Note: the PDK is modified. The flow below ran on IHP SG13G2 with a modified .lib file, in which the cells' delays, pin capacitances and power were randomly rescaled. The results are therefore not those of the original IHP SG13G2. The other PDK files (.lef, .gds, wire RC) are unchanged.

==> src/rtl/axi4_write_master.sv <==
//======================================================================
// Module      : axi4_write_master
// Description : Single-burst AXI4 write master (AW/W/B) with response timeout.
// Revision    : 1.0 - initial release
//======================================================================
`default_nettype none

module axi4_write_master #(
    parameter int ADDR_W       = 32,
    parameter int DATA_W       = 32,
    parameter int RESP_TIMEOUT = 256
) (
    input  logic                clk,
    input  logic                rst,
    input  logic                cmd_valid,
    output logic                cmd_ready,
    input  logic [ADDR_W-1:0]   cmd_addr,
    input  logic [7:0]          cmd_len,
    input  logic                din_valid,
    output logic                din_ready,
    input  logic [DATA_W-1:0]   din_data,
    input  logic [DATA_W/8-1:0] din_strb,
    output logic                awvalid,
    input  logic                awready,
    output logic [ADDR_W-1:0]   awaddr,
    output logic [7:0]          awlen,
    output logic [2:0]          awsize,
    output logic [1:0]          awburst,
    output logic                wvalid,
    input  logic                wready,
    output logic [DATA_W-1:0]   wdata,
    output logic [DATA_W/8-1:0] wstrb,
    output logic                wlast,
    input  logic                bvalid,
    output logic                bready,
    input  logic [1:0]          bresp,
    output logic                done,
    output logic [1:0]          done_resp,
    output logic                timeout
);

    localparam logic [2:0]  C_AWSIZE    = 3'($clog2(DATA_W/8));
    localparam logic [1:0]  C_INCR      = 2'b01;
    localparam logic [15:0] C_WAIT_LAST = 16'(RESP_TIMEOUT - 1);

    typedef enum logic [1:0] {
        S_IDLE = 2'd0,
        S_XFER = 2'd1,
        S_RESP = 2'd2
    } state_t;

    state_t              state_q, state_d;
    logic [ADDR_W-1:0]   awaddr_q, awaddr_d;
    logic [7:0]          awlen_q, awlen_d;
    logic                awvalid_q, awvalid_d;
    logic                aw_done_q, aw_done_d;
    logic                w_done_q, w_done_d;
    logic [7:0]          beat_q, beat_d;
    logic [15:0]         wait_q, wait_d;
    logic                done_q, done_d;
    logic [1:0]          done_resp_q, done_resp_d;
    logic                timeout_q, timeout_d;

    always_ff @(posedge clk) begin
        if (rst) begin
            state_q     <= S_IDLE;
            awaddr_q    <= '0;
            awlen_q     <= '0;
            awvalid_q   <= 1'b0;
            aw_done_q   <= 1'b0;
            w_done_q    <= 1'b0;
            beat_q      <= '0;
            wait_q      <= '0;
            done_q      <= 1'b0;
            done_resp_q <= '0;
            timeout_q   <= 1'b0;
        end else begin
            state_q     <= state_d;
            awaddr_q    <= awaddr_d;
            awlen_q     <= awlen_d;
            awvalid_q   <= awvalid_d;
            aw_done_q   <= aw_done_d;
            w_done_q    <= w_done_d;
            beat_q      <= beat_d;
            wait_q      <= wait_d;
            done_q      <= done_d;
            done_resp_q <= done_resp_d;
            timeout_q   <= timeout_d;
        end
    end

    always_comb begin
        state_d     = state_q;
        awaddr_d    = awaddr_q;
        awlen_d     = awlen_q;
        awvalid_d   = awvalid_q;
        aw_done_d   = aw_done_q;
        w_done_d    = w_done_q;
        beat_d      = beat_q;
        wait_d      = wait_q;
        done_d      = 1'b0;
        done_resp_d = done_resp_q;
        timeout_d   = timeout_q;
        cmd_ready   = 1'b0;
        wvalid      = 1'b0;
        din_ready   = 1'b0;
        wlast       = 1'b0;
        bready      = 1'b0;

        case (state_q)
            S_IDLE: begin
                cmd_ready = 1'b1;
                if (cmd_valid) begin
                    awaddr_d  = cmd_addr;
                    awlen_d   = cmd_len;
                    awvalid_d = 1'b1;
                    aw_done_d = 1'b0;
                    w_done_d  = 1'b0;
                    beat_d    = '0;
                    wait_d    = '0;
                    state_d   = S_XFER;
                end
            end
            S_XFER: begin
                if (!w_done_q) begin
                    wvalid    = din_valid;
                    din_ready = wready;
                end
                wlast = wvalid && (beat_q == awlen_q);
                if (awvalid_q && awready) begin
                    awvalid_d = 1'b0;
                    aw_done_d = 1'b1;
                end
                if (wvalid && wready) begin
                    if (wlast) begin
                        w_done_d = 1'b1;
                    end else begin
                        beat_d = beat_q + 8'd1;
                    end
                end
                // Next-state flags include handshakes completing this cycle.
                if (aw_done_d && w_done_d) begin
                    wait_d  = '0;
                    state_d = S_RESP;
                end
            end
            S_RESP: begin
                bready = 1'b1;
                if (bvalid) begin
                    done_d      = 1'b1;
                    done_resp_d = bresp;
                    timeout_d   = 1'b0;
                    state_d     = S_IDLE;
                end else if (wait_q == C_WAIT_LAST) begin
                    done_d      = 1'b1;
                    done_resp_d = 2'b10;
                    timeout_d   = 1'b1;
                    state_d     = S_IDLE;
                end else begin
                    wait_d = wait_q + 16'd1;
                end
            end
            default: state_d = S_IDLE;
        endcase
    end

    assign awvalid   = awvalid_q;
    assign awaddr    = awaddr_q;
    assign awlen     = awlen_q;
    assign awsize    = C_AWSIZE;
    assign awburst   = C_INCR;
    assign wdata     = din_data;
    assign wstrb     = din_strb;
    assign done      = done_q;
    assign done_resp = done_resp_q;
    assign timeout   = timeout_q;

endmodule

`default_nettype wire
==> config.mk <==
export PLATFORM = ihp-sg13g2
export DESIGN_NAME = axi4_write_master
export DESIGN_NICKNAME = d
export VERILOG_FILES = /design/src/rtl/axi4_write_master.sv
export SDC_FILE = /design/constraint.sdc
export NUM_CORES = 1
export LEC_CHECK = 0
export ABC_AREA = 1
export ABC_CLOCK_PERIOD_IN_PS = 1700
export BUFFER_PORTS_ARGS = -buffer_cell sg13g2_buf_4
export CORE_ASPECT_RATIO = 1.25
export CORE_MARGIN = 20
export CORE_UTILIZATION = 35
export CTS_BUF_LIST = sg13g2_buf_2
export DETAILED_ROUTE_END_ITERATION = 7
export GPL_TIMING_DRIVEN = 0
export LIB_FILES = /design/modified/sg13g2_stdcell_typ_1p20V_25C.lib
export PLACE_DENSITY = 0.61
export SLEW_MARGIN = 25
export SYNTH_ARGS = -nofsm -noshare
export SYNTH_HDL_FRONTEND = slang
export SYNTH_SLANG_ARGS = --single-unit
export TNS_END_PERCENT = 10
==> constraint.sdc <==
create_clock -name clk -period 1.7 [get_ports clk]
set_clock_uncertainty 0.1 [all_clocks]
set_input_delay 0.425 -clock clk [delete_from_list [all_inputs] [get_ports clk]]
set_output_delay 0.425 -clock clk [all_outputs]
set_load 0.1 [all_outputs]
==> ihp-sg13g2_excerpts/config.mk <==
# Excerpt of ihp-sg13g2/config.mk
# The design's config.mk overrides what is set with ?=.
export DONT_USE_CELLS += \
sg13g2_lgcp_1 \
sg13g2_sighold \
sg13g2_slgcp_1 \
sg13g2_dfrbp_2
export IO_PLACER_V ?= Metal2
export IO_PLACER_H ?= Metal3
export CORE_MARGIN ?= 17.5
export PLACE_DENSITY ?= 0.65
export MIN_ROUTING_LAYER    ?= Metal2
export MAX_ROUTING_LAYER    ?= Metal5
==> ihp-sg13g2_excerpts/tech.lef <==
# Excerpt of ihp-sg13g2/lef/sg13g2_tech.lef
LAYER Metal2
  TYPE ROUTING ;
  DIRECTION VERTICAL ;
  PITCH 0.48 ;
  WIDTH 0.20 ;
END Metal2
LAYER Metal3
  TYPE ROUTING ;
  DIRECTION HORIZONTAL ;
  PITCH 0.42 ;
  WIDTH 0.20 ;
END Metal3
LAYER Metal4
  TYPE ROUTING ;
  DIRECTION VERTICAL ;
  PITCH 0.48 ;
  WIDTH 0.20 ;
END Metal4
LAYER Metal5
  TYPE ROUTING ;
  DIRECTION HORIZONTAL ;
  PITCH 0.42 ;
  WIDTH 0.20 ;
END Metal5
# Excerpt of ihp-sg13g2/lef/sg13g2_stdcell.lef
SITE CoreSite
  CLASS CORE ;
  SIZE 0.48 BY 3.78 ;
END CoreSite
==> ihp-sg13g2_excerpts/setRC.tcl <==
# Excerpt of ihp-sg13g2/setRC.tcl
# Resistance in kohm and capacitance in pF, per um of wire. Final timing uses extracted values instead.
set_layer_rc -layer Metal2 -resistance 2.53519E-03 -capacitance 1.69121E-04
set_layer_rc -layer Metal3 -resistance 1.54329E-03 -capacitance 1.82832E-04
set_layer_rc -layer Metal4 -resistance 6.31424E-04 -capacitance 1.66454E-04
set_layer_rc -layer Metal5 -resistance 6.84051E-04 -capacitance 8.57431E-05
set_wire_rc -signal -resistance 2.07259E-03 -capacitance 1.73072E-04
set_wire_rc -clock -resistance 2.48603E-03 -capacitance 1.44812E-04
==> ihp-sg13g2_excerpts/modified/cells.lib <==
/* modified .lib (not the original values) */
/* An excerpt, not the whole library; the values are the modified ones that the flow read. It holds,
   for a selection of cell families, the type with the most total area after synthesis of run 1.
   Some cells of the worst setup path after synthesis of run 1 are included. Some of that path's
   arcs have their delay table, with only the index points near the path's slews and loads. Where
   several tables fit an arc's edges, the slowest sets its delay; tables that set no delay on this
   path are left out. Further tables are examples, with their first few index points only.
   Everything else is left out. */
/* /design/modified/sg13g2_stdcell_typ_1p20V_25C.lib (modified) */
library (sg13g2_stdcell_typ_1p20V_25C) {
  delay_model : table_lookup;
  capacitive_load_unit (1,pf);
  leakage_power_unit : "1pW";
  time_unit : "1ns";
  voltage_unit : "1V";
  nom_voltage : 1.2;
  power_lut_template (POWER_7x7ds1) {
    variable_1 : input_transition_time;
    variable_2 : total_output_net_capacitance;
  }
  lu_table_template (TIMING_DELAY_7x7ds1) {
    variable_1 : input_net_transition;
    variable_2 : total_output_net_capacitance;
  }
  power_lut_template (passive_POWER_7x1ds1) {
    variable_1 : input_transition_time;
  }
  cell (sg13g2_a21oi_1) {
    area : 9.072;
    cell_leakage_power : 73.2653;
    pin (Y) {
      direction : "output";
      function : "!((A1*A2)+B1)";
      internal_power () {
        related_pin : "B1";
        rise_power (POWER_7x7ds1) {
          index_1 ("0.0186, 0.0966, 0.174");
          index_2 ("0.001, 0.0234");
          values ( \
            "0.0035497, 0.00425793", \
            "0.00345561, 0.00386402", \
            "0.00369936, 0.00374285" \
          );
        }
      }
    }
    pin (A1) {
      direction : "input";
      capacitance : 0.00265225;
    }
    pin (A2) {
      direction : "input";
      capacitance : 0.00268355;
    }
    pin (B1) {
      direction : "input";
      capacitance : 0.0025329;
    }
  }
  cell (sg13g2_a22oi_1) {
    area : 10.8486;
    pin (Y) {
      direction : "output";
      function : "!((A1*A2)+(B1*B2))";
      timing () {
        related_pin : "B2";
        timing_sense : negative_unate;
        timing_type : combinational;
        when : "(A1 * !A2)";
        cell_fall (TIMING_DELAY_7x7ds1) {
          index_1 ("0.6408, 1.263, 2.5074");
          index_2 ("0.001, 0.0234");
          values ( \
            "0.090525, 0.260189", \
            "0.117188, 0.349502", \
            "0.151981, 0.467657" \
          );
        }
      }
    }
    pin (A1) {
      direction : "input";
      capacitance : 0.00273118;
    }
    pin (A2) {
      direction : "input";
      capacitance : 0.00272421;
    }
    pin (B1) {
      direction : "input";
      capacitance : 0.00267333;
    }
    pin (B2) {
      direction : "input";
      capacitance : 0.00265354;
    }
  }
  cell (sg13g2_and3_1) {
    area : 12.7008;
    cell_leakage_power : 151.062;
    pin (X) {
      direction : "output";
      function : "(A*B*C)";
      timing () {
        related_pin : "C";
        timing_sense : positive_unate;
        timing_type : combinational;
        cell_rise (TIMING_DELAY_7x7ds1) {
          index_1 ("0.0186, 0.0966, 0.174");
          index_2 ("0.001, 0.0234");
          values ( \
            "0.126648, 0.219339", \
            "0.16236, 0.255854", \
            "0.187918, 0.283205" \
          );
        }
      }
    }
    pin (A) {
      direction : "input";
      capacitance : 0.00286536;
    }
    pin (B) {
      direction : "input";
      capacitance : 0.00284128;
    }
    pin (C) {
      direction : "input";
      capacitance : 0.0028504;
    }
  }
  cell (sg13g2_buf_1) {
    area : 7.2576;
    cell_leakage_power : 82.7377;
    pin (X) {
      direction : "output";
      function : "A";
      timing () {
        related_pin : "A";
        timing_sense : positive_unate;
        timing_type : combinational;
        cell_rise (TIMING_DELAY_7x7ds1) {
          index_1 ("0.0186, 0.0966, 0.174");
          index_2 ("0.001, 0.0234, 0.039");
          values ( \
            "0.0382697, 0.0887925, 0.122346", \
            "0.0638902, 0.114906, 0.148514", \
            "0.0799168, 0.1315, 0.165044" \
          );
        }
      }
    }
    pin (A) {
      direction : "input";
      capacitance : 0.00235393;
    }
  }
  cell (sg13g2_dfrbpq_1) {
    area : 48.9888;
    cell_leakage_power : 428.833;
    pin (Q) {
      direction : "output";
      function : "IQ";
      timing () {
        related_pin : "CLK";
        timing_sense : non_unate;
        timing_type : rising_edge;
        cell_rise (TIMING_DELAY_7x7ds1) {
          index_1 ("0.0186, 0.0966");
          index_2 ("0.001, 0.0234, 0.039");
          values ( \
            "0.12036, 0.170598, 0.203951", \
            "0.14929, 0.199971, 0.233413" \
          );
        }
      }
    }
    pin (CLK) {
      direction : "input";
      capacitance : 0.00296356;
      internal_power () {
        rise_power (passive_POWER_7x1ds1) {
          index_1 ("0.0186, 0.0966");
          values ( \
            "0.0140294, 0.0135388" \
          );
        }
      }
    }
    pin (D) {
      direction : "input";
      capacitance : 0.00151899;
    }
    pin (RESET_B) {
      direction : "input";
      capacitance : 0.00544273;
    }
    ff (IQ,IQN) {
      clear : "RESET_B'";
      clocked_on : "CLK";
      next_state : "D";
    }
  }
  cell (sg13g2_inv_1) {
    area : 5.4432;
    cell_leakage_power : 80.0141;
    pin (Y) {
      direction : "output";
      function : "!(A)";
      timing () {
        related_pin : "A";
        timing_sense : negative_unate;
        timing_type : combinational;
        cell_fall (TIMING_DELAY_7x7ds1) {
          index_1 ("0.0186, 0.0966, 0.174");
          index_2 ("0.001, 0.0234, 0.039");
          values ( \
            "0.0230652, 0.0836919, 0.123665", \
            "0.0460337, 0.136706, 0.180359", \
            "0.0584719, 0.176198, 0.22756" \
          );
        }
      }
    }
    pin (A) {
      direction : "input";
      capacitance : 0.00226529;
    }
  }
  cell (sg13g2_nand2_2) {
    area : 10.8864;
    cell_leakage_power : 165.413;
    pin (Y) {
      direction : "output";
      function : "!(A*B)";
      timing () {
        related_pin : "A";
        timing_sense : negative_unate;
        timing_type : combinational;
        cell_rise (TIMING_DELAY_7x7ds1) {
          index_1 ("0.0186, 0.0966, 0.174");
          index_2 ("0.001, 0.0468, 0.078");
          values ( \
            "0.017787, 0.075423, 0.113157", \
            "0.0339056, 0.112536, 0.15158", \
            "0.0416937, 0.141778, 0.185443" \
          );
        }
      }
    }
    pin (A) {
      direction : "input";
      capacitance : 0.00525612;
    }
    pin (B) {
      direction : "input";
      capacitance : 0.00537034;
    }
  }
  cell (sg13g2_nor2_1) {
    area : 7.2576;
    cell_leakage_power : 92.8743;
    pin (Y) {
      direction : "output";
      function : "!(A+B)";
    }
    pin (A) {
      direction : "input";
      capacitance : 0.00237173;
    }
    pin (B) {
      direction : "input";
      capacitance : 0.00227687;
    }
  }
  cell (sg13g2_nor3_1) {
    area : 9.072;
    pin (Y) {
      direction : "output";
      function : "!(A+B+C)";
      timing () {
        related_pin : "B";
        timing_sense : negative_unate;
        timing_type : combinational;
        cell_rise (TIMING_DELAY_7x7ds1) {
          index_1 ("0.0186, 0.0966");
          index_2 ("0.0648, 0.108");
          values ( \
            "0.467787, 0.746986", \
            "0.48985, 0.769548" \
          );
        }
      }
    }
    pin (A) {
      direction : "input";
      capacitance : 0.00234856;
    }
    pin (B) {
      direction : "input";
      capacitance : 0.00235736;
    }
    pin (C) {
      direction : "input";
      capacitance : 0.00226103;
    }
  }
  cell (sg13g2_o21ai_1) {
    area : 9.072;
    cell_leakage_power : 106.378;
    pin (Y) {
      direction : "output";
      function : "!((A1+A2)*B1)";
      timing () {
        related_pin : "A2";
        timing_sense : negative_unate;
        timing_type : combinational;
        cell_rise (TIMING_DELAY_7x7ds1) {
          index_1 ("0.0186, 0.0966");
          index_2 ("0.001, 0.0234, 0.039");
          values ( \
            "0.0514657, 0.1904, 0.284888", \
            "0.0773497, 0.221753, 0.31655" \
          );
        }
      }
      internal_power () {
        related_pin : "B1";
        rise_power (POWER_7x7ds1) {
          index_1 ("0.0186, 0.0966, 0.174");
          index_2 ("0.001, 0.0234, 0.039");
          values ( \
            "0.00160531, 0.00209212, 0.00208489", \
            "0.00145993, 0.00186839, 0.00190533", \
            "0.00160048, 0.00173127, 0.00186052" \
          );
        }
      }
    }
    pin (A1) {
      direction : "input";
      capacitance : 0.00249495;
    }
    pin (A2) {
      direction : "input";
      capacitance : 0.00247204;
    }
    pin (B1) {
      direction : "input";
      capacitance : 0.00237513;
    }
  }
  cell (sg13g2_or4_1) {
    area : 14.5152;
    cell_leakage_power : 155.136;
    pin (X) {
      direction : "output";
      function : "(A+B+C+D)";
      timing () {
        related_pin : "A";
        timing_sense : positive_unate;
        timing_type : combinational;
        cell_rise (TIMING_DELAY_7x7ds1) {
          index_1 ("0.0186, 0.0966, 0.174");
          index_2 ("0.001, 0.0234, 0.039");
          values ( \
            "0.049987, 0.101521, 0.134218", \
            "0.0818662, 0.133287, 0.165995", \
            "0.103895, 0.15623, 0.188819" \
          );
        }
      }
    }
    pin (A) {
      direction : "input";
      capacitance : 0.00230319;
    }
    pin (B) {
      direction : "input";
      capacitance : 0.00222246;
    }
    pin (C) {
      direction : "input";
      capacitance : 0.00219331;
    }
    pin (D) {
      direction : "input";
      capacitance : 0.00212024;
    }
  }
  cell (sg13g2_tiehi) {
    area : 7.2576;
    cell_leakage_power : 54.5821;
    pin (L_HI) {
      direction : "output";
      function : "1";
    }
  }
  cell (sg13g2_xor2_1) {
    area : 14.5152;
    cell_leakage_power : 140.461;
    pin (X) {
      direction : "output";
      function : "(A^B)";
      timing () {
        related_pin : "A";
        timing_sense : non_unate;
        timing_type : combinational;
        cell_rise (TIMING_DELAY_7x7ds1) {
          index_1 ("0.0186, 0.0966");
          index_2 ("0.001, 0.0234");
          values ( \
            "0.0452192, 0.146814", \
            "0.0672515, 0.172301" \
          );
        }
      }
    }
    pin (A) {
      direction : "input";
      capacitance : 0.00626234;
    }
    pin (B) {
      direction : "input";
      capacitance : 0.00559781;
    }
  }
}
Results with the modified .lib:
# Cells and area after synthesis of run 1, for the excerpt's cell types
# cell_type count area_um2
set synth_cells_by_type {}
lappend synth_cells_by_type {dfrbpq_1 73 3576.2}
lappend synth_cells_by_type {a21oi_1 58 526.2}
lappend synth_cells_by_type {o21ai_1 45 408.2}
lappend synth_cells_by_type {buf_1 56 406.4}
lappend synth_cells_by_type {inv_1 58 315.7}
lappend synth_cells_by_type {nor2_1 33 239.5}
lappend synth_cells_by_type {nor3_1 24 217.7}
lappend synth_cells_by_type {xor2_1 8 116.1}
lappend synth_cells_by_type {nand2_2 8 87.1}
lappend synth_cells_by_type {a22oi_1 3 32.5}
lappend synth_cells_by_type {and3_1 2 25.4}
lappend synth_cells_by_type {or4_1 1 14.5}
lappend synth_cells_by_type {tiehi 1 7.3}
lappend synth_cells_by_type {{types not in the excerpt (15)} 61 669.5}
lappend synth_cells_by_type {total 431 6642.4}

# Worst setup path after synthesis of run 1, arc by arc
# OpenSTA, ideal clock, no wires.
dict set report synth_path_start {
  path_type {input to register}
  input_arrival_ns 0.4250
}
# cell_type arc edge_in_out in_slew_ns fanout output_load_pF cell_delay_ns
set synth_path_arcs {}
lappend synth_path_arcs {inv_1 A->Y rise->fall 0.0000 1 0.0024 0.0208}
lappend synth_path_arcs {nor3_1 B->Y fall->rise 0.0125 2 0.1027 0.7110}
lappend synth_path_arcs {a22oi_1 B2->Y rise->fall 0.9465 1 0.0046 0.1355}
lappend synth_path_arcs {nor2_2 A->Y fall->rise 0.1458 6 0.0175 0.0966}
lappend synth_path_arcs {inv_2 A->Y rise->fall 0.0776 8 0.0191 0.0698}
lappend synth_path_arcs {o21ai_1 A2->Y fall->rise 0.0519 1 0.0029 0.0746}
lappend synth_path_arcs {and3_1 C->X rise->rise 0.0619 1 0.0015 0.1486}
dict set report synth_path_end {
  arrival_time_ns 1.6820
  required_time_ns 1.5074
  setup_slack_ns -0.1746
}

Results with the modified .lib:
==> results.tsv, run 1 <==
metric	value	unit
wl_per_cell	24.0	µm
dr.pass1.iters	4	
maxSlewHeadroom	92.7	%
cts_made_buffers	17	
grt_pass1_vias	3366	
placed_cell_area	9260	µm²
area_delta_synth_final	42.7	%
grt_overflow_total	0	
final_cell_mix	buf_4, tiehi, buf_1, dfrbpq_1	
clkSinkCount	73	
tightest_slew	0.184	ns
port_buffers	133	
drtIter0Drc	123	
yosysSeqAreaShare	53.8	%
worstHoldStart	timeout$_SDFFE_PP0P_	
post-route-period-util	91.5	%
coreArea	18600	µm²
drv_fanout	1	
synthTopCellsByArea	dfrbpq_1, a21oi_1, o21ai_1	
maxSlewViolCount	0	
gr-usage-all-layers	7.05	%
drt-total-wl	16.3	mm
io_pins	176	
cts_hold_buffers	0	
path_cells	inv_4 > nand2_2 > inv_2 > buf_2 > nand3_1 > nor3_2 > buf_4	
cts_max_level	4	
finalSetupViolations	0	
antenna_found_initial	0	
cts_resized	0	
status	finished, violations left	
drive_above_1_share	29.8	%
cp.arrival	1.03	ns
hpwl	14.2	mm
nNetsFinal	762	
final_common_cell	buf_4	
netlist_area	6640	µm²
r2r_start	awlen[6]$_SDFFE_PP0P_	
synth_warnings	1	
required	1.17	ns
die_area	31700	µm²
hold_class	reg2reg	
ant_nets	0	
drcViolationCount	0	
p_leak	569	nW
clk_pin_slew_worst_paths	0.05	ns
die_h	194	µm
critical_path.max_stage_delay	0.17	ns
fin_crit	1.56	ns
taps	0	
regToRegSetupSlack	0.42	ns
worst_setup_path_end_kind	primary output	
timing.rr.end	wait_q[8]$_SDFFE_PP0P_	
timing.critical_path.fanout_max	8	
worstSetupStartpointType	flop	
drv_cap	0	
routed_via_density	4.78	
cts_tree	built	
vias	3263	
crit_slowest_cell	dfrbpq_1	
syn-mean-instance-area	15.4	µm²
tns	0	ns
fmax	643	MHz
worstSkewPairLatency	0.26	ns
failed_checks	max-fanout violations	
floorplan.initialDensity	35.8	%
synth_cell_type_count	28	
power.total	4.94	mW
power_density	521	nW/µm²
grt_max_degree	17	
critPathTopFamily	buffers and inverters	
whs_endpoint	timeout$_SDFFE_PP0P_	
rr_worst_depth	14	
synth_top_area_share	53.8	%
ir_worst_vdd	8040	µV
criticalPathCategory	reg2out	
rsz0062_at_grt	false	
clockBufferDepth	2	
cts_setup_buffers	0	
ys_ff_latch	73	
yosys.area.top_type	dfrbpq_1	
crit_buf_inv	4	
final_hold_viol_count	0	
clockRootBuffer	buf_2	
antenna_cells	0	
place.gp.congestion	0.691	
die_x	163	µm
rows	40	
hold_depth	2	
fin_area	9480	µm²
grt_first_pass_wirelength	24.1	mm
postSynthCellCount	431	
-- through the flow --
step / worst slack, ns / instances / util, % / hold slack (ns)
after global routing: 0.0119 / 682 / 51.0 / 0.136
after CTS: 0.0710 / 682 / 51.0 / 0.115
final: 0.144 / 682 / 51.0 / 0.112
after global placement: 0.376 / 640 / 49.2 / 0.105
after detailed placement: 0.254 / 658 / 49.9 / 0.105
after floorplan: 0.190 / 507 / - / 0.103
-- routing by layer --
layer   GRT usage (%)  routed length (µm)  vias to the layer above
Metal1              -                   -                     1824
Metal2           18.2                8730                     1407
Metal3           10.8                7340                       32
Metal4          0.102                 270                        0
Metal5              0                   0                        -
-- worst max-delay path by stage --
stage | start | end | slack (ns) | cells past startpoint
floorplan | din_valid | beat_q[6]$_SDFFE_PP0P_ | 0.19 | 7
global placement | din_valid | wlast | 0.38 | 4
detailed placement | din_valid | wait_q[8]$_SDFFE_PP0P_ | 0.25 | 13
CTS | state_q[1]$_SDFFE_PP0P_ | wlast | 0.07 | 7
global route | state_q[1]$_SDFFE_PP0P_ | wlast | 0.01 | 7
finish | state_q[1]$_SDFFE_PP0P_ | wlast | 0.14 | 7
-- power breakdown --
part           switching [mW]  internal (mW)  total [mW]
Combinational           0.774          0.335        1.11
Clock                   0.398          0.289       0.687
Sequential             0.0415           3.11        3.15
-- flip-flops by register name, indices dropped and copies added, names as in the netlist, 2 cells and up --
name,flops
awaddr,32
wait_q,16
awlen,8
beat_q,8
done_resp,2
state_q,2
-- worst min-delay path, delay by kind of cell (launching register included) --
family | cells | cell delay (ns)
simple gates | 1 | 0.02
compound gates | 1 | 0.03
flops | 1 | 0.14
-- area by class of cell --
cell class                 count  area, µm²
tie                           78        566
multi-input combinational    233       2250
inverter                      65        374
sequential                    73       3580
timing repair buffer         151       2060
fill                        1108       9100
buffer                        58        439
clock buffer                  24        218
-- synth_stat cells --
cell type   n
tielo       1
a22oi_1     3
nor2_1     33
a21o_1      1
tiehi       1
or4_1       1
a221oi_1    1
buf_1      56
nor2_2      8
dfrbpq_1   73
nor3_2      9
and3_1      2
nor3_1     24
nand2_2     8
buf_8       1
a21oi_1    58
nand4_1     1
inv_2       5
nor2b_2    10
inv_1      58
nand2b_1    1
nor2b_1     7
nand3_1     3
nand2_1    10
o21ai_1    45
buf_2       1
inv_4       2
xor2_1      8
-- kinds of logic (layout without fill, tap and decap cells) --
family	count (synthesis)	in the layout	share of synthesized area [%]
DFF	73	73	53.8
xor gates and xnor gates	8	8	1.75
AOI/OAI and AO/OA	108	108	15.0
buffers and inverters	123	298	12.2
and+or+nand+nor	117	117	17.0
other	2	78	0.219
Note: power is estimated with default switching activity, not from simulation.
==> run 2, diff against run 1 <==
Settings changed: CORE_UTILIZATION 35 to 54, PLACE_DENSITY 0.61 to 0.89, SLEW_MARGIN 25 to not set.
Results with the modified .lib:
==> run 2 against run 1 <==
The run still ends with max-fanout violations unresolved. Power is 0.16% higher. Core utilization increased by 28 points. Flip-flop and latch count did not move. Sequential power about the same. Cell area is the same. Sequential share of layout area unchanged. Largest cell class unchanged. Clock power decreased by 0.6%.
==> results.tsv, run 2 (synthesis gave the netlist of run 1 again) <==
metric	value	unit	change
power.net_switching	1.22	mW	+0.65%
clockBufferDepth	2		unchanged
area_delta_synth_final	42.7	%	unchanged
place.gp.congestion	0.547		-21%
nNetsFinal	762		unchanged
dr.pass1.iters	4		unchanged
tightest_slew	0.189	ns	+0.00506 ns
coreArea	12000	µm²	-36%
cts_max_level	4		unchanged
timing.rr.end	wait_q[11]$_SDFFE_PP0P_		
hold_class	reg2reg		
drtIter0Drc	171		+39%
seq_area	3580	µm²	unchanged
status	finished, violations left		
final.setup.worst_slack	0.137	ns	-0.00775 ns
dp.cells	658		unchanged
worst_setup_path_end_kind	primary output		
drv_fanout	1		unchanged
hold_depth	2		unchanged
tns	0	ns	unchanged
placed_cell_area	9260	µm²	unchanged
drive_above_1_share	29.8	%	unchanged
place_ws	0.256	ns	+0.00121 ns
post-route-period-util	92.0	%	+0.46 points
grt_pass1_vias	3471		+3.1%
critPathTopFamily	buffers and inverters		
die_h	164	µm	-15%
ir_worst_vdd	5260	µV	-35%
fin_area	9480	µm²	unchanged
maxSlewViolCount	0		unchanged
metal2_length	10.2	mm	+17%
fin_util	79.3	%	+28 points
clkSinkCount	73		unchanged
fin_crit	1.56	ns	+0.00775 ns
maxSlewHeadroom	92.5	%	-0.20 points
final_common_cell	buf_4		
taps	0		unchanged
grt_overflow_total	0		unchanged
r2r_start	beat_q[0]$_SDFFE_PP0P_		
whs_endpoint	wait_q[6]$_SDFFE_PP0P_		
cts_tree	built		
maxUsedRoutingLayer	Metal4		
fmax	640	MHz	-0.50%
io_pins	176		unchanged
hpwl	14.3	mm	+0.82%
fillCellCount	486		-56%
cp.arrival	1.04	ns	about the same
antenna_found_initial	0		unchanged
internal-power	3.73	mW	about the same
seq_power_share	63.6	%	about the same
port_buffers	133		unchanged
antenna_cells	0		unchanged
crit_buf_inv	4		unchanged
drv_cap	0		unchanged
clockRootBuffer	buf_2		
finalNonFillerCells	682		unchanged
timing.critical_path.fanout_max	8		unchanged
floorplan.initialDensity	55.5	%	+20 points
criticalPathCategory	reg2out		
rows	32		-20%
required	1.17	ns	about the same
worstHoldStart	wait_q[6]$_SDFFE_PP0P_		
worstSetupStartpointType	flop		
final_cell_mix	buf_4, tiehi, buf_1, dfrbpq_1		
p_leak	201	nW	-65%
die_area	22800	µm²	-28%
critical_path.max_stage_delay	0.17	ns	about the same
power_density	522	nW/µm²	+0.16%
power_frac_clock	13.8	%	about the same
vias	3476		+6.5%
holdWs	0.122	ns	+0.00971 ns
largest_reg_flops	32		unchanged
drt-total-wl	16.7	mm	+2.3%
drcViolationCount	0		unchanged
rsz0062_at_grt	false		
die_x	139	µm	-15%
ant_nets	0		unchanged
wl_per_cell	24.5	µm	+2.3%
final_hold_viol_count	0		unchanged
dr_wl_metal4	800	µm	+200%
cts_setup_buffers	0		unchanged
cts_made_buffers	17		unchanged
worstSkewPairLatency	0.25	ns	about the same
regToRegSetupSlack	0.44	ns	+0.02 ns
grt_max_degree	17		unchanged
rr_worst_depth	14		unchanged
combinationalPowerShare	22.6	%	+0.2 points
routed_via_density	5.10		+6.5%
path_cells	inv_4 > nand2_2 > inv_2 > buf_2 > nand3_1 > nor3_2 > buf_4		
finalSetupViolations	0		unchanged
power.total	4.95	mW	+0.16%
gr-usage-all-layers	10.1	%	+3.1 points
dr_wl_metal3	5.73	mm	-22%
switching_share	24.7	%	+0.12 points
multi_input_area	2250	µm²	unchanged
failed_checks	max-fanout violations		
crit_slowest_cell	dfrbpq_1		
clk_pin_slew_worst_paths	0.04	ns	about the same
grt_first_pass_wirelength	25.0	mm	+3.5%
[run 2: metal layers]
layer / track usage, % / up-vias
Metal1: - / 1822
Metal2: 30.3 / 1542
Metal3: 12.4 / 112
Metal4: 0.461 / 0
Metal5: 0 / -
[run 2: repair_timing]
item	in CTS	in global routing
resized for setup	0	1
hold buffers	0	0
setup endpoints to repair	0	1
hold endpoints to repair	0	0
[run 2: area by class of cell]
class                           instances  area share (%)
Sequential cell                        73            37.7
Multi-Input combinational cell        233            23.7
Timing Repair Buffer                  151            21.8
Tie cell                               78            5.97
Buffer                                 58            4.63
Inverter                               65            3.94
Clock buffer                           24            2.30
[run 2: worst max path at each step]
stage                                         end                    start  depth (start not counted)
after detailed placement  wait_q[11]$_SDFFE_PP0P_                din_valid                         13
after global routing                        wlast  state_q[1]$_SDFFE_PP0P_                          7
final                                       wlast  state_q[1]$_SDFFE_PP0P_                          7
after CTS                                   wlast  state_q[1]$_SDFFE_PP0P_                          7
after global placement                      wlast                din_valid                          4
after floorplan            beat_q[6]$_SDFFE_PP0P_                din_valid                          7
[run 2: worst register-to-register path, stage delays in order (launching register included)]
cell and delay [ns]:
dfrbpq_1 0.16, xor2_1 0.09, nor2_2 0.05, nand2_2 0.06
nor3_2 0.07, nor2b_2 0.03, nor2b_2 0.03, nor2b_2 0.03
nor3_2 0.14, inv_4 0.07, buf_8 0.06, buf_1 0.11
nor2b_2 0.06, nor2_1 0.03, nor3_1 0.07
[run 2: power groups by stage]
| stage | sequential (mW) | clock [mW] | combinational [mW] |
|---|---|---|---|
| 3_5_place_dp | 3.19 | 0 | 1.11 |
| 3_3_place_gp | 3.18 | 0 | 1.07 |
| 5_1_grt | 3.15 | 0.759 | 1.17 |
| 2_1_floorplan | 3.51 | 0 | 0.439 |
| 6_report | 3.15 | 0.683 | 1.12 |
| 4_1_cts | 3.15 | 0.700 | 1.12 |
==> run 3, diff against run 2 <==
Settings changed: CELL_PAD_IN_SITES_DETAIL_PLACEMENT set to 0, CELL_PAD_IN_SITES_GLOBAL_PLACEMENT set to 1, CORE_UTILIZATION 54 to 40, PLACE_DENSITY 0.89 to 0.88.
Results with the modified .lib:
==> run 3 against run 2 <==
The run still ends with max-fanout violations unresolved. Largest cell class unchanged. Critical path type unchanged. Critical endpoint unchanged. Hold slack worse by 0.0011 ns. Fmax is 0.27% higher. Flip-flop and latch count stayed put. Non-clock buffer count stayed put. Global-route usage is 2.3 points lower. Sequential share of layout area hardly changed.
==> results.tsv, run 3 (synthesis gave the netlist of run 1 again) <==
metric	value	unit	change
place.gp.congestion	0.598		+9.2%
fin_area	9490	µm²	about the same
worstSetupStartpointType	flop		
area_delta_synth_final	42.9	%	about the same
critical_path.max_stage_delay	0.17	ns	about the same
largest_reg_flops	32		unchanged
worstSkewPairLatency	0.26	ns	about the same
power.total	4.94	mW	-0.19%
hold_class	reg2reg		
cts_resized	0		unchanged
placed_cell_area	9260	µm²	unchanged
maxSlewViolCount	0		unchanged
ir_worst_vdd	4470	µV	-15%
rsz0062_at_grt	false		
status	finished, violations left		
maxSlewHeadroom	92.4	%	about the same
routed_via_density	4.86		-4.6%
holdWs	0.121	ns	-0.00106 ns
io_pins	176		unchanged
hpwl	13.9	mm	-2.8%
path_cells	inv_4 > nand2_2 > inv_2 > buf_2 > nand3_1 > nor3_2 > buf_8		
criticalPathCategory	reg2out		
drv_fanout	1		unchanged
cts_tree	built		
p_leak	425	nW	+110%
gr-usage-all-layers	7.81	%	-2.3 points
fmax	641	MHz	+0.27%
power_density	521	nW/µm²	-0.29%
antenna_found_initial	0		unchanged
final_cell_mix	buf_4, tiehi, buf_1, dfrbpq_1		
failed_checks	max-fanout violations		
drv_cap	0		unchanged
antenna_cells	0		unchanged
die_area	28600	µm²	+25%
final_hold_viol_count	0		unchanged
port_buffers	133		unchanged
grt_max_degree	17		unchanged
worst_setup_path_end_kind	primary output		
grt_first_pass_wirelength	24.4	mm	-2.4%
required	1.17	ns	about the same
drcViolationCount	0		unchanged
cp.arrival	1.03	ns	about the same
tns	0	ns	unchanged
die_h	184	µm	+12%
die_x	155	µm	+12%
cts_max_level	4		unchanged
coreArea	16000	µm²	+34%
clk_pin_slew_worst_paths	0.05	ns	about the same
crit_buf_inv	4		unchanged
crit_slowest_cell	dfrbpq_1		
timing.critical_path.fanout_max	8		unchanged
drive_above_1_share	29.8	%	unchanged
ant_nets	0		unchanged
taps	0		unchanged
wl_per_cell	23.6	µm	-3.6%
nNetsFinal	762		unchanged
tightest_slew	0.191	ns	+0.00198 ns
dr.pass1.iters	4		unchanged
floorplan.initialDensity	41.4	%	-14 points
rows	37		+16%
fin_crit	1.56	ns	-0.00418 ns
cts_setup_buffers	0		unchanged
cts_hold_buffers	0		unchanged
drt-total-wl	16.1	mm	-3.6%
vias	3315		-4.6%
post-route-period-util	91.7	%	-0.25 points
finalSetupViolations	0		unchanged
clkSinkCount	73		unchanged
grt_pass1_vias	3397		-2.1%
grt_overflow_total	0		unchanged
clockBufferDepth	2		unchanged
clockRootBuffer	buf_2		
drtIter0Drc	114		-33%
critPathTopFamily	buffers and inverters		
final_common_cell	buf_4		
cts_made_buffers	17		unchanged
run 3: cell types whose count changed in the layout (fill, tap and decap cells not counted):
cell	previous run	this run
buf_8	1	2
buf_4	133	132
run 3: worst paths after layout:
path | startpoint | end | slack, ns | cells after the start
worst max-delay path | state_q[1]$_SDFFE_PP0P_ | wlast | 0.14 | 7
worst min-delay path | timeout$_SDFFE_PP0P_ | timeout$_SDFFE_PP0P_ | 0.12 | 2
worst max register to register | awlen[6]$_SDFFE_PP0P_ | wait_q[8]$_SDFFE_PP0P_ | 0.45 | 14
worst min register to register | timeout$_SDFFE_PP0P_ | timeout$_SDFFE_PP0P_ | 0.12 | 2
run 3: per-stage QoR:
stage	instances	util, %	setup WS [ns]
2_1_floorplan	507	-	0.190
4_1_cts	682	59.1	0.0392
6_report	682	59.2	0.141
3_3_place_gp	640	56.9	0.355
5_1_grt	682	59.2	0.0168
3_5_place_dp	658	57.7	0.266
run 3: worst register-to-register path: stages (launching register included):
cell,delay (ns)
dfrbpq_1,0.16
xor2_1,0.08
nor2_1,0.07
nand2_2,0.07
nor3_2,0.07
nor2b_2,0.03
nor2b_2,0.03
nor2b_2,0.03
nor3_2,0.14
inv_4,0.07
buf_8,0.06
buf_1,0.12
nor2_1,0.07
nor2_1,0.03
nor3_2,0.04
run 3: final cells by class:
| cell class | count | area [µm²] |
|---|---|---|
| fillers | 874 | 6550 |
| flip-flops and latches | 73 | 3580 |
| multi-input cells | 233 | 2250 |
| repair buffers | 151 | 2070 |
| tie cells | 78 | 566 |
| plain buffers | 58 | 439 |
| inverters | 65 | 374 |
| clock buffers | 24 | 218 |
run 3: power by group:
part           internal (mW)  switching, mW
Sequential              3.11         0.0412
Combinational          0.336          0.774
Clock                  0.289          0.396
run 3: metal layers:
| metal | GRT usage (%) | part of all wire (%) | wire, µm | vias up |
|---|---|---|---|---|
| Metal5 | 0 | 0.074 | 12 | - |
| Metal4 | 0 | 1.8 | 283 | 2 |
| Metal3 | 11.3 | 42 | 6710 | 51 |
| Metal2 | 21.2 | 57 | 9110 | 1443 |
| Metal1 | - | - | - | 1819 |
